$ cat src/rtl/incr_share_arbiter.sv
// Round-robin arbiter that time-shares one registered +1 incrementer between
// a full-width lane A and a (WIDTH-1)-bit lane B.
`ifndef WIDTH
`define WIDTH 8
`endif

module incr_share_arbiter #(
  parameter int WIDTH = `WIDTH
) (
  input  logic             clk,
  input  logic             rst,
  input  logic             req_a,
  input  logic [WIDTH-1:0] a_in,
  input  logic             req_b,
  input  logic [WIDTH-2:0] b_in,
  output logic             gnt_a,
  output logic             gnt_b,
  output logic             done_a,
  output logic             done_b,
  output logic [WIDTH-1:0] result_a,
  output logic [WIDTH-2:0] result_b,
  output logic             ovf_a,
  output logic             ovf_b,
  output logic             busy
);

  typedef enum logic [1:0] {
    IDLE = 2'd0,
    CALC = 2'd1,
    DONE = 2'd2
  } state_t;

  localparam logic LANE_A = 1'b0;
  localparam logic LANE_B = 1'b1;

  state_t           state_r, state_s;
  logic             last_r, last_s;
  logic             lane_r, lane_s;
  logic [WIDTH-1:0] opnd_r, opnd_s;
  logic             grant_s, win_b_s;
  logic [WIDTH-1:0] sum_s;

  logic             gnt_a_s, gnt_b_s, done_a_s, done_b_s;
  logic [WIDTH-1:0] result_a_s;
  logic [WIDTH-2:0] result_b_s;
  logic             ovf_a_s, ovf_b_s, busy_s;

  // Wrap detection at the width of the lane that owns the operand.
  function automatic logic all_ones(input logic [WIDTH-1:0] v, input logic narrow);
    if (narrow) begin
      all_ones = &v[WIDTH-2:0];
    end else begin
      all_ones = &v;
    end
  endfunction

  assign sum_s = opnd_r + {{(WIDTH-1){1'b0}}, 1'b1};

  // Arbitration: on contention the lane opposite the previous winner is served.
  always_comb begin
    grant_s = 1'b0;
    win_b_s = 1'b0;
    if ((state_r == IDLE) || (state_r == DONE)) begin
      grant_s = req_a | req_b;
      if (req_a && req_b) begin
        win_b_s = (last_r == LANE_A);
      end else begin
        win_b_s = req_b;
      end
    end else begin
      grant_s = 1'b0;
      win_b_s = 1'b0;
    end
  end

  // Next-state logic.
  always_comb begin
    state_s = state_r;
    case (state_r)
      IDLE:    state_s = grant_s ? CALC : IDLE;
      CALC:    state_s = DONE;
      DONE:    state_s = grant_s ? CALC : IDLE;
      default: state_s = IDLE;
    endcase
  end

  // Next values for the registered outputs and the captured operand.
  always_comb begin
    gnt_a_s    = 1'b0;
    gnt_b_s    = 1'b0;
    done_a_s   = 1'b0;
    done_b_s   = 1'b0;
    result_a_s = result_a;
    result_b_s = result_b;
    ovf_a_s    = ovf_a;
    ovf_b_s    = ovf_b;
    last_s     = last_r;
    lane_s     = lane_r;
    opnd_s     = opnd_r;
    if (grant_s) begin
      gnt_a_s = ~win_b_s;
      gnt_b_s = win_b_s;
      last_s  = win_b_s;
      lane_s  = win_b_s;
      opnd_s  = win_b_s ? {1'b0, b_in} : a_in;
    end else begin
      last_s = last_r;
      lane_s = lane_r;
      opnd_s = opnd_r;
    end
    if (state_r == CALC) begin
      if (lane_r == LANE_B) begin
        done_b_s   = 1'b1;
        result_b_s = sum_s[WIDTH-2:0];
        ovf_b_s    = all_ones(opnd_r, 1'b1);
      end else begin
        done_a_s   = 1'b1;
        result_a_s = sum_s;
        ovf_a_s    = all_ones(opnd_r, 1'b0);
      end
    end else begin
      done_a_s = 1'b0;
      done_b_s = 1'b0;
    end
    busy_s = (state_s != IDLE);
  end

  // State register; reset discards any in-flight operation.
  always_ff @(posedge clk or posedge rst) begin
    if (rst) begin
      state_r <= IDLE;
      last_r  <= LANE_B;
      lane_r  <= LANE_A;
      opnd_r  <= {WIDTH{1'b0}};
    end else begin
      state_r <= state_s;
      last_r  <= last_s;
      lane_r  <= lane_s;
      opnd_r  <= opnd_s;
    end
  end

  // Output registers.
  always_ff @(posedge clk or posedge rst) begin
    if (rst) begin
      gnt_a    <= 1'b0;
      gnt_b    <= 1'b0;
      done_a   <= 1'b0;
      done_b   <= 1'b0;
      result_a <= {WIDTH{1'b0}};
      result_b <= {(WIDTH-1){1'b0}};
      ovf_a    <= 1'b0;
      ovf_b    <= 1'b0;
      busy     <= 1'b0;
    end else begin
      gnt_a    <= gnt_a_s;
      gnt_b    <= gnt_b_s;
      done_a   <= done_a_s;
      done_b   <= done_b_s;
      result_a <= result_a_s;
      result_b <= result_b_s;
      ovf_a    <= ovf_a_s;
      ovf_b    <= ovf_b_s;
      busy     <= busy_s;
    end
  end

endmodule

$ cat config.mk
export PLATFORM = ihp-sg13g2
export DESIGN_NAME = incr_share_arbiter
export DESIGN_NICKNAME = d
export VERILOG_FILES = /design/src/rtl/incr_share_arbiter.sv
export SDC_FILE = /design/constraint.sdc
export NUM_CORES = 1
export LEC_CHECK = 0
export BUFFER_PORTS_ARGS = -buffer_cell sg13g2_buf_4
export CAP_MARGIN = 20
export CORE_MARGIN = 25
export CORE_UTILIZATION = 50
export DETAILED_ROUTE_END_ITERATION = 8
export GPL_TIMING_DRIVEN = 0
export PLACE_DENSITY = 0.78
export SLEW_MARGIN = 0
export SYNTH_ARGS = -nofsm -noshare
export SYNTH_HDL_FRONTEND = slang
export SYNTH_SLANG_ARGS = --single-unit
$ cat constraint.sdc
create_clock -name clk -period 1.4 [get_ports clk]
set_input_delay 0.28 -clock clk [delete_from_list [all_inputs] [get_ports clk]]
set_output_delay 0.28 -clock clk [all_outputs]
set_load 0.005 [all_outputs]
# Word-level counts from Yosys, hierarchy flattened
# Index checks and enable logic that the tools add are counted.
[word_totals]
reg_bits = 34
in_bits = 19
output_inout_bits = 22
elab_cells = 41
[op_classes]
add_sub_neg = 1
eq_ne = 2
muxes = 12
n_bitwise = 4
reduce_logical = 9
[op_table]
columns = ["cell", "n"]
rows = [
  ["1-bit two-way mux", 10],
  ["8-bit by 1-bit adder with 8-bit output, second input constant", 1],
  ["8-bit two-way mux", 1],
  ["8-bit AND reduction", 1],
  ["7-bit AND reduction", 1],
  ["2-bit one-hot mux with 2 select lines", 1],
  ["2-bit AND reduction", 2],
  ["1-bit inverter", 3],
  ["2-bit by 1-bit == test with 1-bit output, second input constant", 1],
  ["2-bit == test, second input constant", 1],
  ["2-bit zero test", 1],
  ["2-bit nonzero test", 1],
  ["2-bit OR reduction", 1],
  ["1-bit logical AND", 1],
  ["1-bit logical OR", 1],
  ["1-bit bitwise OR", 1],
]

# Depth between registers and ports, before layout
# Gate-level depths: netlist of the first run.
[logic_depth]
depth_word = 6
ltp_mapped = 6
mapped_depth_nobuf = 5

# Worst setup path before layout of the first run
# No wires, ideal clock.
[synth_timing]
path_kind = "reg2reg"
from = "reg state_r[0]"
to = "reg result_a[7]"
setup_ns = 0.121
arrival_ns = 0.660
required_time_ns = 1.279
setup_slack_ns = 0.619
stages_incl_launch_ff = 7
path_buffers = 2
period_less_slack_ns = 0.781
path_cell_list = "dfrbpq_1 > nor2b_2 > nor2b_2 > buf_8 > buf_16 > nor2_2 > a21oi_2"
[synth_between]
elab_chain_cells = 2
[synth_lines]
columns = ["item", "line", "text"]
rows = [
  ["start, declared", "36", "state_t state_r, state_s;"],
  ["start signal, assigned", "136", "state_r <= state_s;"],
  ["2-bit by 1-bit == test with 1-bit output", "111", "if (state_r == CALC) begin"],
  ["2-bit AND reduction (no source line)", "-", ""],
  ["end signal, assigned", "150", "result_a <= {WIDTH{1'b0}};"],
  ["end signal, assigned", "160", "result_a <= result_a_s;"],
  ["end, declared", "20", "output logic [WIDTH-1:0] result_a,"],
]
# Every way passes these cells.
# A chain may end at the register's enable or synchronous reset.

# Worst setup path after layout of the first run
[layout_timing]
from = "reg state_r[0]"
to = "reg result_a[2]"
# Same word-level chain as after synthesis.

==> impl_metrics.env, run 1 <==
export IMPL_status="finished, final reports clean"
export IMPL_ir_worst_vdd_mv=5.120
export IMPL_worstPathArrival_ps=1330
export IMPL_min_period_ps=1246
export IMPL_antenna_found_initial=0
export IMPL_drv_slew=0
export IMPL_vias_per_cell=5.767
export IMPL_area_growth_pct=30.97
export IMPL_numClockSinks=34
export IMPL_cts_root_buf="buf_4"
export IMPL_fmax_mhz=802.8
export IMPL_ant_nets=0
export IMPL_synth_area_um2=2665
export IMPL_min_path_cells=2
export IMPL_drtIter0Drc=70
export IMPL_start_util=0.5405
export IMPL_hold_end="gnt_b$_DFF_PP0_"
export IMPL_io_pins=41
export IMPL_clock_latency_ps=210
export IMPL_grt_max_degree=9
export IMPL_cp_common_cell="nor2b_2"
export IMPL_worstPathRequired_ps=1480
export IMPL_grt_pass1_wl_um=8121
export IMPL_slowest_stage="dfrbpq_1"
export IMPL_crit_path_max_fanout=8
export IMPL_std_cell_rows=18
export IMPL_fin_crit_sh=0.8898
export IMPL_cellLeakagePower_nw=121.4
export IMPL_num_tap_cells=0
export IMPL_r2r_end="result_a[2]$_DFFE_PP0P_"
export IMPL_max_cap_violations=0
export IMPL_rsz0062_at_grt="false"
export IMPL_post_cts_setup_buffers=0
export IMPL_hold_viol_final=0
export IMPL_hold_start="req_a"
export IMPL_final_util=0.7079
export IMPL_relSlewSlack=0.9078
export IMPL_avgSynthCellArea_um2=19.60
export IMPL_core_area_um2=4932
export IMPL_regToRegStartpoint="state_r[0]$_DFF_PP0_"
export IMPL_max_stage_delay_ps=210
export IMPL_finClkSkew_ps=3.483
export IMPL_rrSetupSlack_ps=150
export IMPL_place_ws_ps=69.17
export IMPL_routabilityCongestion=0.5202
export IMPL_htreeDepth=3
export IMPL_crit_type="register to register"
export IMPL_drc=0
export IMPL_final_nets=217
export IMPL_synth_nets=155
export IMPL_setup_worst_path_start="state_r[0]$_DFF_PP0_"
export IMPL_crit_chain="nor2b_2, nor2b_2, buf_8, buf_2, buf_16, buf_1, a21oi_1"
export IMPL_drt_metal2_wl_um=2362
export IMPL_wl_metal3_um=2675
export IMPL_drv_fanout=0
export IMPL_finalSetupViolCount=0
export IMPL_r2r_cells=7
export IMPL_vias=1165
export IMPL_syn_inst=136
export IMPL_tns_ps=0
export IMPL_cts_made_buffers=9
export IMPL_fp_dieW_um=123.0
export IMPL_setup_ws_ps=154.3
export IMPL_first_global_vias=1236
export IMPL_fp_dieArea_um2=15130
export IMPL_endpoint_kind="register"
export IMPL_ys_types=24
export IMPL_die_h_um=123.0
export IMPL_startpoint_type="register"
export IMPL_clockBufferDepth=2
export IMPL_hold_class="input pin to register"
export IMPL_clk_pin_slew_ps=40
export IMPL_drt_pass1_iterations=4
export IMPL_n_antenna_cell=0
export IMPL_yosys_warnings=1
export IMPL_port_buffers=40
export IMPL_worst_pin_slew_ps=231.1
export IMPL_grt_util_all_layers=0.04785
export IMPL_dpl_hpwl_um=4103
export IMPL_ys_ff_latch=34
export IMPL_cts_tree="built"
export IMPL_fillers=209
export IMPL_overflow=0
export IMPL_dr_wl_metal4_um=29
export IMPL_wl_per_cell_um=25.08
export IMPL_cellPowerDensity_nw_per_um2=834.1
export IMPL_seq_area_frac_synth=0.6249
export IMPL_drive_gt1_frac=0.3168
export IMPL_routed_wl_um=5067
-- cells in the final DEF, fill, tap and decap left out --
cell type and n:
a21oi_1 14, a22oi_1 1, nand2_2 2, nor2_1 15, nand2_1 16, nor2b_2 2, buf_4 50, nor2_2 1
a21oi_2 3, a21o_1 2, nand4_1 2, xor2_1 4, inv_2 1, nand3_1 2, buf_16 1, buf_1 10
buf_8 2, o21ai_1 16, xnor2_1 3, inv_1 11, buf_2 2, dfrbpq_1 34, or2_1 2, nand2b_1 5
nor3_1 1
-- cell usage after synthesis (all sizes together) --
library cell,count,area (µm²)
a21o,2,25.40
a21oi,17,170.6
a22oi,1,10.85
buf,5,116.1
dfrbpq,34,1666
inv,6,34.47
nand2,18,137.9
nand2b,5,45.36
nand3,2,18.14
nand4,2,21.77
nor2,16,119.8
nor2b,2,25.40
nor3,1,9.072
o21ai,16,145.2
or2,2,18.14
xnor2,3,43.55
xor2,4,58.06
-- how the worst max path moves through the flow --
stage          slack (ps)  depth (start not counted)                      end
6_report              150                          7  result_a[2]$_DFFE_PP0P_
3_5_place_dp           70                          7  result_a[2]$_DFFE_PP0P_
4_1_cts                40                          7  result_a[2]$_DFFE_PP0P_
5_1_grt                30                          7  result_a[2]$_DFFE_PP0P_
3_3_place_gp          100                          2    opnd_r[5]$_DFFE_PP0P_
2_1_floorplan         320                          1           busy$_DFF_PP0_
-- critical path, delay by kind of cell (launching register included) --
| kind | cells | cell delay (ps) |
|---|---|---|
| AO/OA/AOI/OAI | 1 | 110 |
| buffers and inverters | 4 | 500 |
| flip-flops | 1 | 210 |
| AND/OR/NAND/NOR | 2 | 280 |
-- logic make-up (layout without fill, tap and decap cells) --
| group | after synthesis | after routing | synth area share |
|---|---|---|---|
| and+or+nand+nor | 48 | 48 | 0.1484 |
| AOI/OAI and AO/OA | 36 | 36 | 0.1321 |
| DFF | 34 | 34 | 0.6249 |
| buffers and inverters | 11 | 77 | 0.05650 |
| xor gates and xnor gates | 7 | 7 | 0.03812 |
-- per-layer routing --
layer | part of all wire | global-route usage | vias up
Metal1 | - | - | 608
Metal3 | 0.53 | 0.08635 | 10
Metal5 | 0 | 0 | -
Metal4 | 0.0057 | 0 | 0
Metal2 | 0.47 | 0.1069 | 547
-- state kept, by name, indices dropped and copies added, names as in the netlist --
name	cells
opnd_r	8
done_b	1
ovf_b	1
done_a	1
state_r	2
last_r	1
gnt_a	1
busy	1
result_b	7
result_a	8
ovf_a	1
gnt_b	1
lane_r	1
-- repair_timing --
action,in CTS,in global routing
resized for setup,0,1
setup endpoints to repair,0,6
hold buffers,0,0
-- power breakdown --
group,internal [mW],switching [mW]
combinational,0.379,0.259
clock,0.248,0.216
sequential,1.69,0.121
total,2.31,0.597
-- through the flow --
| step | hold slack [ps] | instance area [µm²] | total power [mW] | cells |
|---|---|---|---|---|
| finish | 226.9 | 3491 | 2.912 | 202 |
| global route | 214.8 | 3491 | 3.067 | 202 |
| CTS | 221.6 | 3489 | 2.943 | 202 |
| detailed placement | 256.1 | 3326 | 2.471 | 187 |
| global placement | 250.0 | 3246 | 2.433 | 176 |
| floorplan | 241.7 | 2665 | 2.068 | 136 |
-- final cells by class --
class | instances | area [µm²] | share of cell area
Buffer | 5 | 116.1 | 0.03326
Multi-Input combinational cell | 91 | 849.1 | 0.2432
Clock inverter | 6 | 32.66 | 0.009355
Timing Repair Buffer | 51 | 662.3 | 0.1897
Clock buffer | 9 | 130.6 | 0.03742
Inverter | 6 | 34.47 | 0.009875
Sequential cell | 34 | 1666 | 0.4771
(Power assumes the default switching activity.)
==> run 2: changes to the inputs <==
Settings changed: CORE_UTILIZATION 50 to 35, PLACE_DENSITY 0.78 to not set.
==> run 2 against run 1 <==
Against the previous run:
- clock-buffer cell count stayed put
- highest routed layer unchanged
- power is 0.84% higher
- critical path depth is 1 higher
- largest power group unchanged
- via count is 1.5% lower
- largest cell class unchanged
- cell area stayed put
- non-clock buffer count stayed put
- die area is 25% higher
- utilization is 22 points lower
==> impl_metrics.env, run 2 (synthesis results as in run 1) <==
export IMPL_die_h_um=137.3
export IMPL_cts_made_buffers=9
export IMPL_overflow=0
export IMPL_relSlewSlack=0.9019
export IMPL_fin_crit_sh=0.8983
export IMPL_htreeDepth=3
export IMPL_fin_area_um2=3491
export IMPL_register_area_um2=1666
export IMPL_std_cell_rows=22
export IMPL_worst_pin_slew_ps=246.1
export IMPL_min_period_ps=1258
export IMPL_first_global_vias=1274
export IMPL_routed_wl_um=5585
export IMPL_dpl_hpwl_um=4513
export IMPL_post_cts_setup_buffers=0
export IMPL_fp_dieW_um=137.3
export IMPL_finClkSkew_ps=7.925
export IMPL_cellPowerDensity_nw_per_um2=841.1
export IMPL_hold_class="input pin to register"
export IMPL_num_tap_cells=0
export IMPL_clock_latency_ps=220
export IMPL_crit_path_max_fanout=8
export IMPL_ant_nets=0
export IMPL_startpoint_type="register"
export IMPL_endpoint_kind="register"
export IMPL_worstPathArrival_ps=1360
export IMPL_numClockSinks=34
export IMPL_drc=0
export IMPL_drive_gt1_frac=0.3168
export IMPL_vias=1148
export IMPL_area_growth_pct=30.97
export IMPL_post_cts_resize_count=0
export IMPL_vias_per_cell=5.683
export IMPL_grt_max_degree=9
export IMPL_port_buffers=40
export IMPL_start_util=0.3710
export IMPL_final_cell_mix="50 x buf_4, 34 x dfrbpq_1, 16 x nand2_1, 16 x o21ai_1, 15 x nor2_1"
export IMPL_core_area_um2=7185
export IMPL_drv_fanout=0
export IMPL_wl_per_cell_um=27.65
export IMPL_fillers=427
export IMPL_antenna_found_initial=0
export IMPL_drt_metal2_wl_um=2644
export IMPL_clk_pin_slew_ps=40
export IMPL_reg_largest_list="opnd_r: 8 flops, result_a: 8 flops, result_b: 7 flops"
export IMPL_routabilityCongestion=0.5376
export IMPL_cts_tree="built"
export IMPL_final_nets=217
export IMPL_fmax_mhz=795.2
export IMPL_rsz0062_at_grt="false"
export IMPL_n_antenna_cell=0
export IMPL_drt_pass1_iterations=4
export IMPL_cts_root_buf="buf_4"
export IMPL_drv_slew=0
export IMPL_fp_dieArea_um2=18840
export IMPL_clockBufferDepth=2
export IMPL_multi_input_area_um2=849.1
export IMPL_max_cap_violations=0
export IMPL_status="finished, final reports clean"
export IMPL_placed_area_um2=3326
export IMPL_finalSetupViolCount=0
export IMPL_tns_ps=0
export IMPL_ir_worst_vdd_mv=7.139
export IMPL_io_pins=41
export IMPL_crit_type="register to register"
export IMPL_grt_pass1_wl_um=8575
export IMPL_grt_util_all_layers=0.04183
export IMPL_final_util=0.4859
export IMPL_layout_commonest_cell="buf_4"
export IMPL_worstPathRequired_ps=1500
export IMPL_rrSetupSlack_ps=140
export IMPL_dr_wl_metal4_um=20
export IMPL_holdBufCountCts=0
export IMPL_drtIter0Drc=52
export IMPL_hold_viol_final=0
export IMPL_cellLeakagePower_nw=253.5
export IMPL_wl_metal3_um=2920
[run 2: cell counts in the layout (fill, tap and decap cells not counted)]
No cell type changed its count.
[run 2: per-layer routing]
layer   vias to the layer above  track usage  share of wire
Metal1                      611            -              -
Metal2                      531      0.09230           0.47
Metal3                        6      0.07642           0.52
Metal4                        0            0         0.0036
Metal5                        -            0              0
[run 2: final cells by class]
cell class | instances | share of cell area
clock inverter | 6 | 0.009355
sequential | 34 | 0.4771
timing repair buffer | 51 | 0.1897
inverter | 6 | 0.009875
buffer | 5 | 0.03326
clock buffer | 9 | 0.03742
multi-input combinational | 91 | 0.2432
[run 2: power by group]
part	internal (mW)	switching, mW	total, mW
clock	0.248	0.234	0.482
sequential	1.69	0.122	1.81
combinational	0.379	0.265	0.644
total	2.31	0.621	2.94
[run 2: path summary, 6_finish.rpt]
check                           cells after the start                 endpoint                 start
worst max-delay path                                8  result_a[7]$_DFFE_PP0P_  state_r[0]$_DFF_PP0_
worst min-delay path                                2          gnt_b$_DFF_PP0_                 req_a
worst max register to register                      8  result_a[7]$_DFFE_PP0P_  state_r[0]$_DFF_PP0_
worst min register to register                      1     state_r[1]$_DFF_PP0_  state_r[1]$_DFF_PP0_
max in group asynchronous                           4    opnd_r[3]$_DFFE_PP0P_                   rst
min in group asynchronous                           3  result_b[1]$_DFFE_PP0P_                   rst
[run 2: metrics by stage]
step                      hold WS [ps]  total power, mW  setup slack, ps  std cells
final                            231.1            2.936            142.4        202
after global routing             213.6            3.084            34.77        202
after CTS                        222.6            2.971            47.61        202
after detailed placement         252.5            2.486            65.92        187
after global placement           253.7            2.445            79.25        176
after floorplan                  241.7            2.068            322.5        136
[run 2: worst max-delay path: stages (launching register included)]
cell	delay, ps
dfrbpq_1	230
nor2b_2	160
nor2b_2	140
buf_8	80
buf_2	130
buf_16	100
buf_1	170
nor2_2	60
a21oi_2	60
==> run 3: changes to the inputs <==
Settings changed: PLACE_DENSITY set to 0.66, SETUP_SLACK_MARGIN set to 0.05.
==> run 3 against run 2 <==
Against the previous run:
- non-clock buffer count grew 1
- cell count grew 0.50%
- sequential cell count is the same
- register-to-register slack is essentially flat
- sequential power is essentially flat
- worst setup slack lost 5.1 ps
- worst hold slack gained 4.1 ps
- combinational power is essentially flat
- via count grew 1.8%
- cell area grew 0.21%
- largest power group unchanged
- highest routed layer unchanged
==> impl_metrics.env, run 3 (synthesis results as in run 1) <==
export IMPL_status="finished, final reports clean"
export IMPL_grt_pass1_wl_um=8625
export IMPL_worstPathRequired_ps=1500
export IMPL_wl_per_cell_um=27.84
export IMPL_multi_input_area_um2=849.1
export IMPL_drv_fanout=0
export IMPL_cts_made_buffers=9
export IMPL_vias=1169
export IMPL_drive_gt1_frac=0.3153
export IMPL_first_global_vias=1243
export IMPL_drc=0
export IMPL_n_antenna_cell=0
export IMPL_cellLeakagePower_nw=254.4
export IMPL_final_cell_mix="50 x buf_4, 34 x dfrbpq_1, 16 x nand2_1, 16 x o21ai_1, 15 x nor2_1"
export IMPL_std_cell_rows=22
export IMPL_post_cts_setup_buffers=0
export IMPL_cts_root_buf="buf_4"
export IMPL_regToRegStartpoint="state_r[0]$_DFF_PP0_"
export IMPL_p_int_mw=2.315
export IMPL_post_cts_resize_count=1
export IMPL_reg_largest_list="opnd_r: 8 flops, result_a: 8 flops, result_b: 7 flops"
export IMPL_die_h_um=137.3
export IMPL_rsz0062_at_grt="false"
export IMPL_setup_worst_path_start="state_r[0]$_DFF_PP0_"
export IMPL_finClkSkew_ps=3.194
export IMPL_numClockSinks=34
export IMPL_grt_util_all_layers=0.04240
export IMPL_dpl_hpwl_um=4514
export IMPL_vias_per_cell=5.759
export IMPL_ir_worst_vdd_mv=3.439
export IMPL_finalSetupViolCount=0
export IMPL_hold_class="input pin to register"
export IMPL_ant_nets=0
export IMPL_cts_tree="built"
export IMPL_fillers=417
export IMPL_area_growth_pct=31.25
export IMPL_startpoint_type="register"
export IMPL_core_area_um2=7185
export IMPL_port_buffers=40
export IMPL_combPwrFrac=0.218
export IMPL_endpoint_kind="register"
export IMPL_holdBufCountCts=0
export IMPL_routed_wl_um=5651
export IMPL_crit_type="register to register"
export IMPL_hold_start="a_in[7]"
export IMPL_start_util=0.3710
export IMPL_fp_dieArea_um2=18840
export IMPL_gr_usage_metal2=0.09254
export IMPL_worst_pin_slew_ps=228.0
export IMPL_total_power_mw=2.934
export IMPL_fp_dieW_um=137.3
export IMPL_fmax_mhz=792.0
export IMPL_relSlewSlack=0.9091
export IMPL_crit_path_max_fanout=8
export IMPL_clock_latency_ps=220
export IMPL_antenna_found_initial=0
export IMPL_clockBufferDepth=2
export IMPL_grt_max_degree=9
export IMPL_switching_power_mw=0.6188
export IMPL_fin_area_um2=3498
export IMPL_placed_area_um2=3333
export IMPL_register_area_um2=1666
export IMPL_drv_slew=0
export IMPL_grt_busiest_layer="Metal2"
export IMPL_layout_commonest_cell="buf_4"
export IMPL_grt_use_metal3=0.07825
export IMPL_num_tap_cells=0
export IMPL_grt_use_metal4=0
export IMPL_cellPowerDensity_nw_per_um2=838.8
export IMPL_clkPwrFrac=0.164
export IMPL_clk_pin_slew_ps=40
export IMPL_routabilityCongestion=0.5435
export IMPL_drt_pass1_iterations=4
export IMPL_htreeDepth=3
export IMPL_pwr_share_seq=0.618
export IMPL_io_pins=41
export IMPL_switching_share=0.2109
export IMPL_max_cap_violations=0
export IMPL_final_nets=218
export IMPL_min_period_ps=1263
export IMPL_setup_ws_ps=137.3
export IMPL_place_ws_ps=44.12
export IMPL_tns_ps=0
export IMPL_hold_viol_final=0
export IMPL_drtIter0Drc=54
export IMPL_worstPathArrival_ps=1370
export IMPL_fin_crit_sh=0.9019
export IMPL_overflow=0
-- run 3: final timing paths --
kind / slack (ps) / depth (start not counted) / endpoint
setup / recovery: 140 / 8 / result_a[7]$_DFFE_PP0P_
hold / removal: 240 / 3 / opnd_r[7]$_DFFE_PP0P_
setup reg to reg: 140 / 8 / result_a[7]$_DFFE_PP0P_
hold reg to reg: 270 / 1 / state_r[1]$_DFF_PP0_
max in group asynchronous: 590 / 5 / result_a[1]$_DFFE_PP0P_
min in group asynchronous: 510 / 4 / result_b[3]$_DFFE_PP0P_
-- run 3: power by group through the flow --
stage                     clock, mW  sequential, mW  combinational, mW
final                         0.481            1.81              0.641
after detailed placement          0            1.83              0.657
after CTS                     0.498            1.82              0.661
after global routing          0.544            1.84              0.710
after floorplan                   0            1.80              0.270
after global placement            0            1.82              0.627
-- run 3: layer usage --
| metal | wire length [µm] | vias to the layer above |
|---|---|---|
| Metal1 | - | 610 |
| Metal2 | 2624 | 532 |
| Metal3 | 2945 | 27 |
| Metal4 | 81 | 0 |
| Metal5 | 0 | - |
-- run 3: worst max-delay path: stages (launching register included) --
cell and delay [ps]:
dfrbpq_1 220, nor2b_2 160, nor2b_2 140, buf_8 80
buf_2 130, buf_16 100, buf_1 180, nor2_2 70
a21oi_2 60
-- run 3: final cells by class --
type	instances	share of cell area
flip-flops and latches	34	0.4761
inverters	6	0.009855
clock buffers	9	0.03734
plain buffers	5	0.03320
repair buffers	52	0.1914
clock inverters	6	0.009336
multi-input cells	91	0.2427
-- run 3: per-stage QoR --
step | cells | utilization | hold slack, ps
6_report | 203 | 0.4869 | 235.2
5_1_grt | 203 | 0.4869 | 211.0
4_1_cts | 203 | 0.4869 | 219.9
3_5_place_dp | 188 | 0.4639 | 254.4
3_3_place_gp | 176 | 0.4518 | 251.6
2_1_floorplan | 136 | - | 241.7
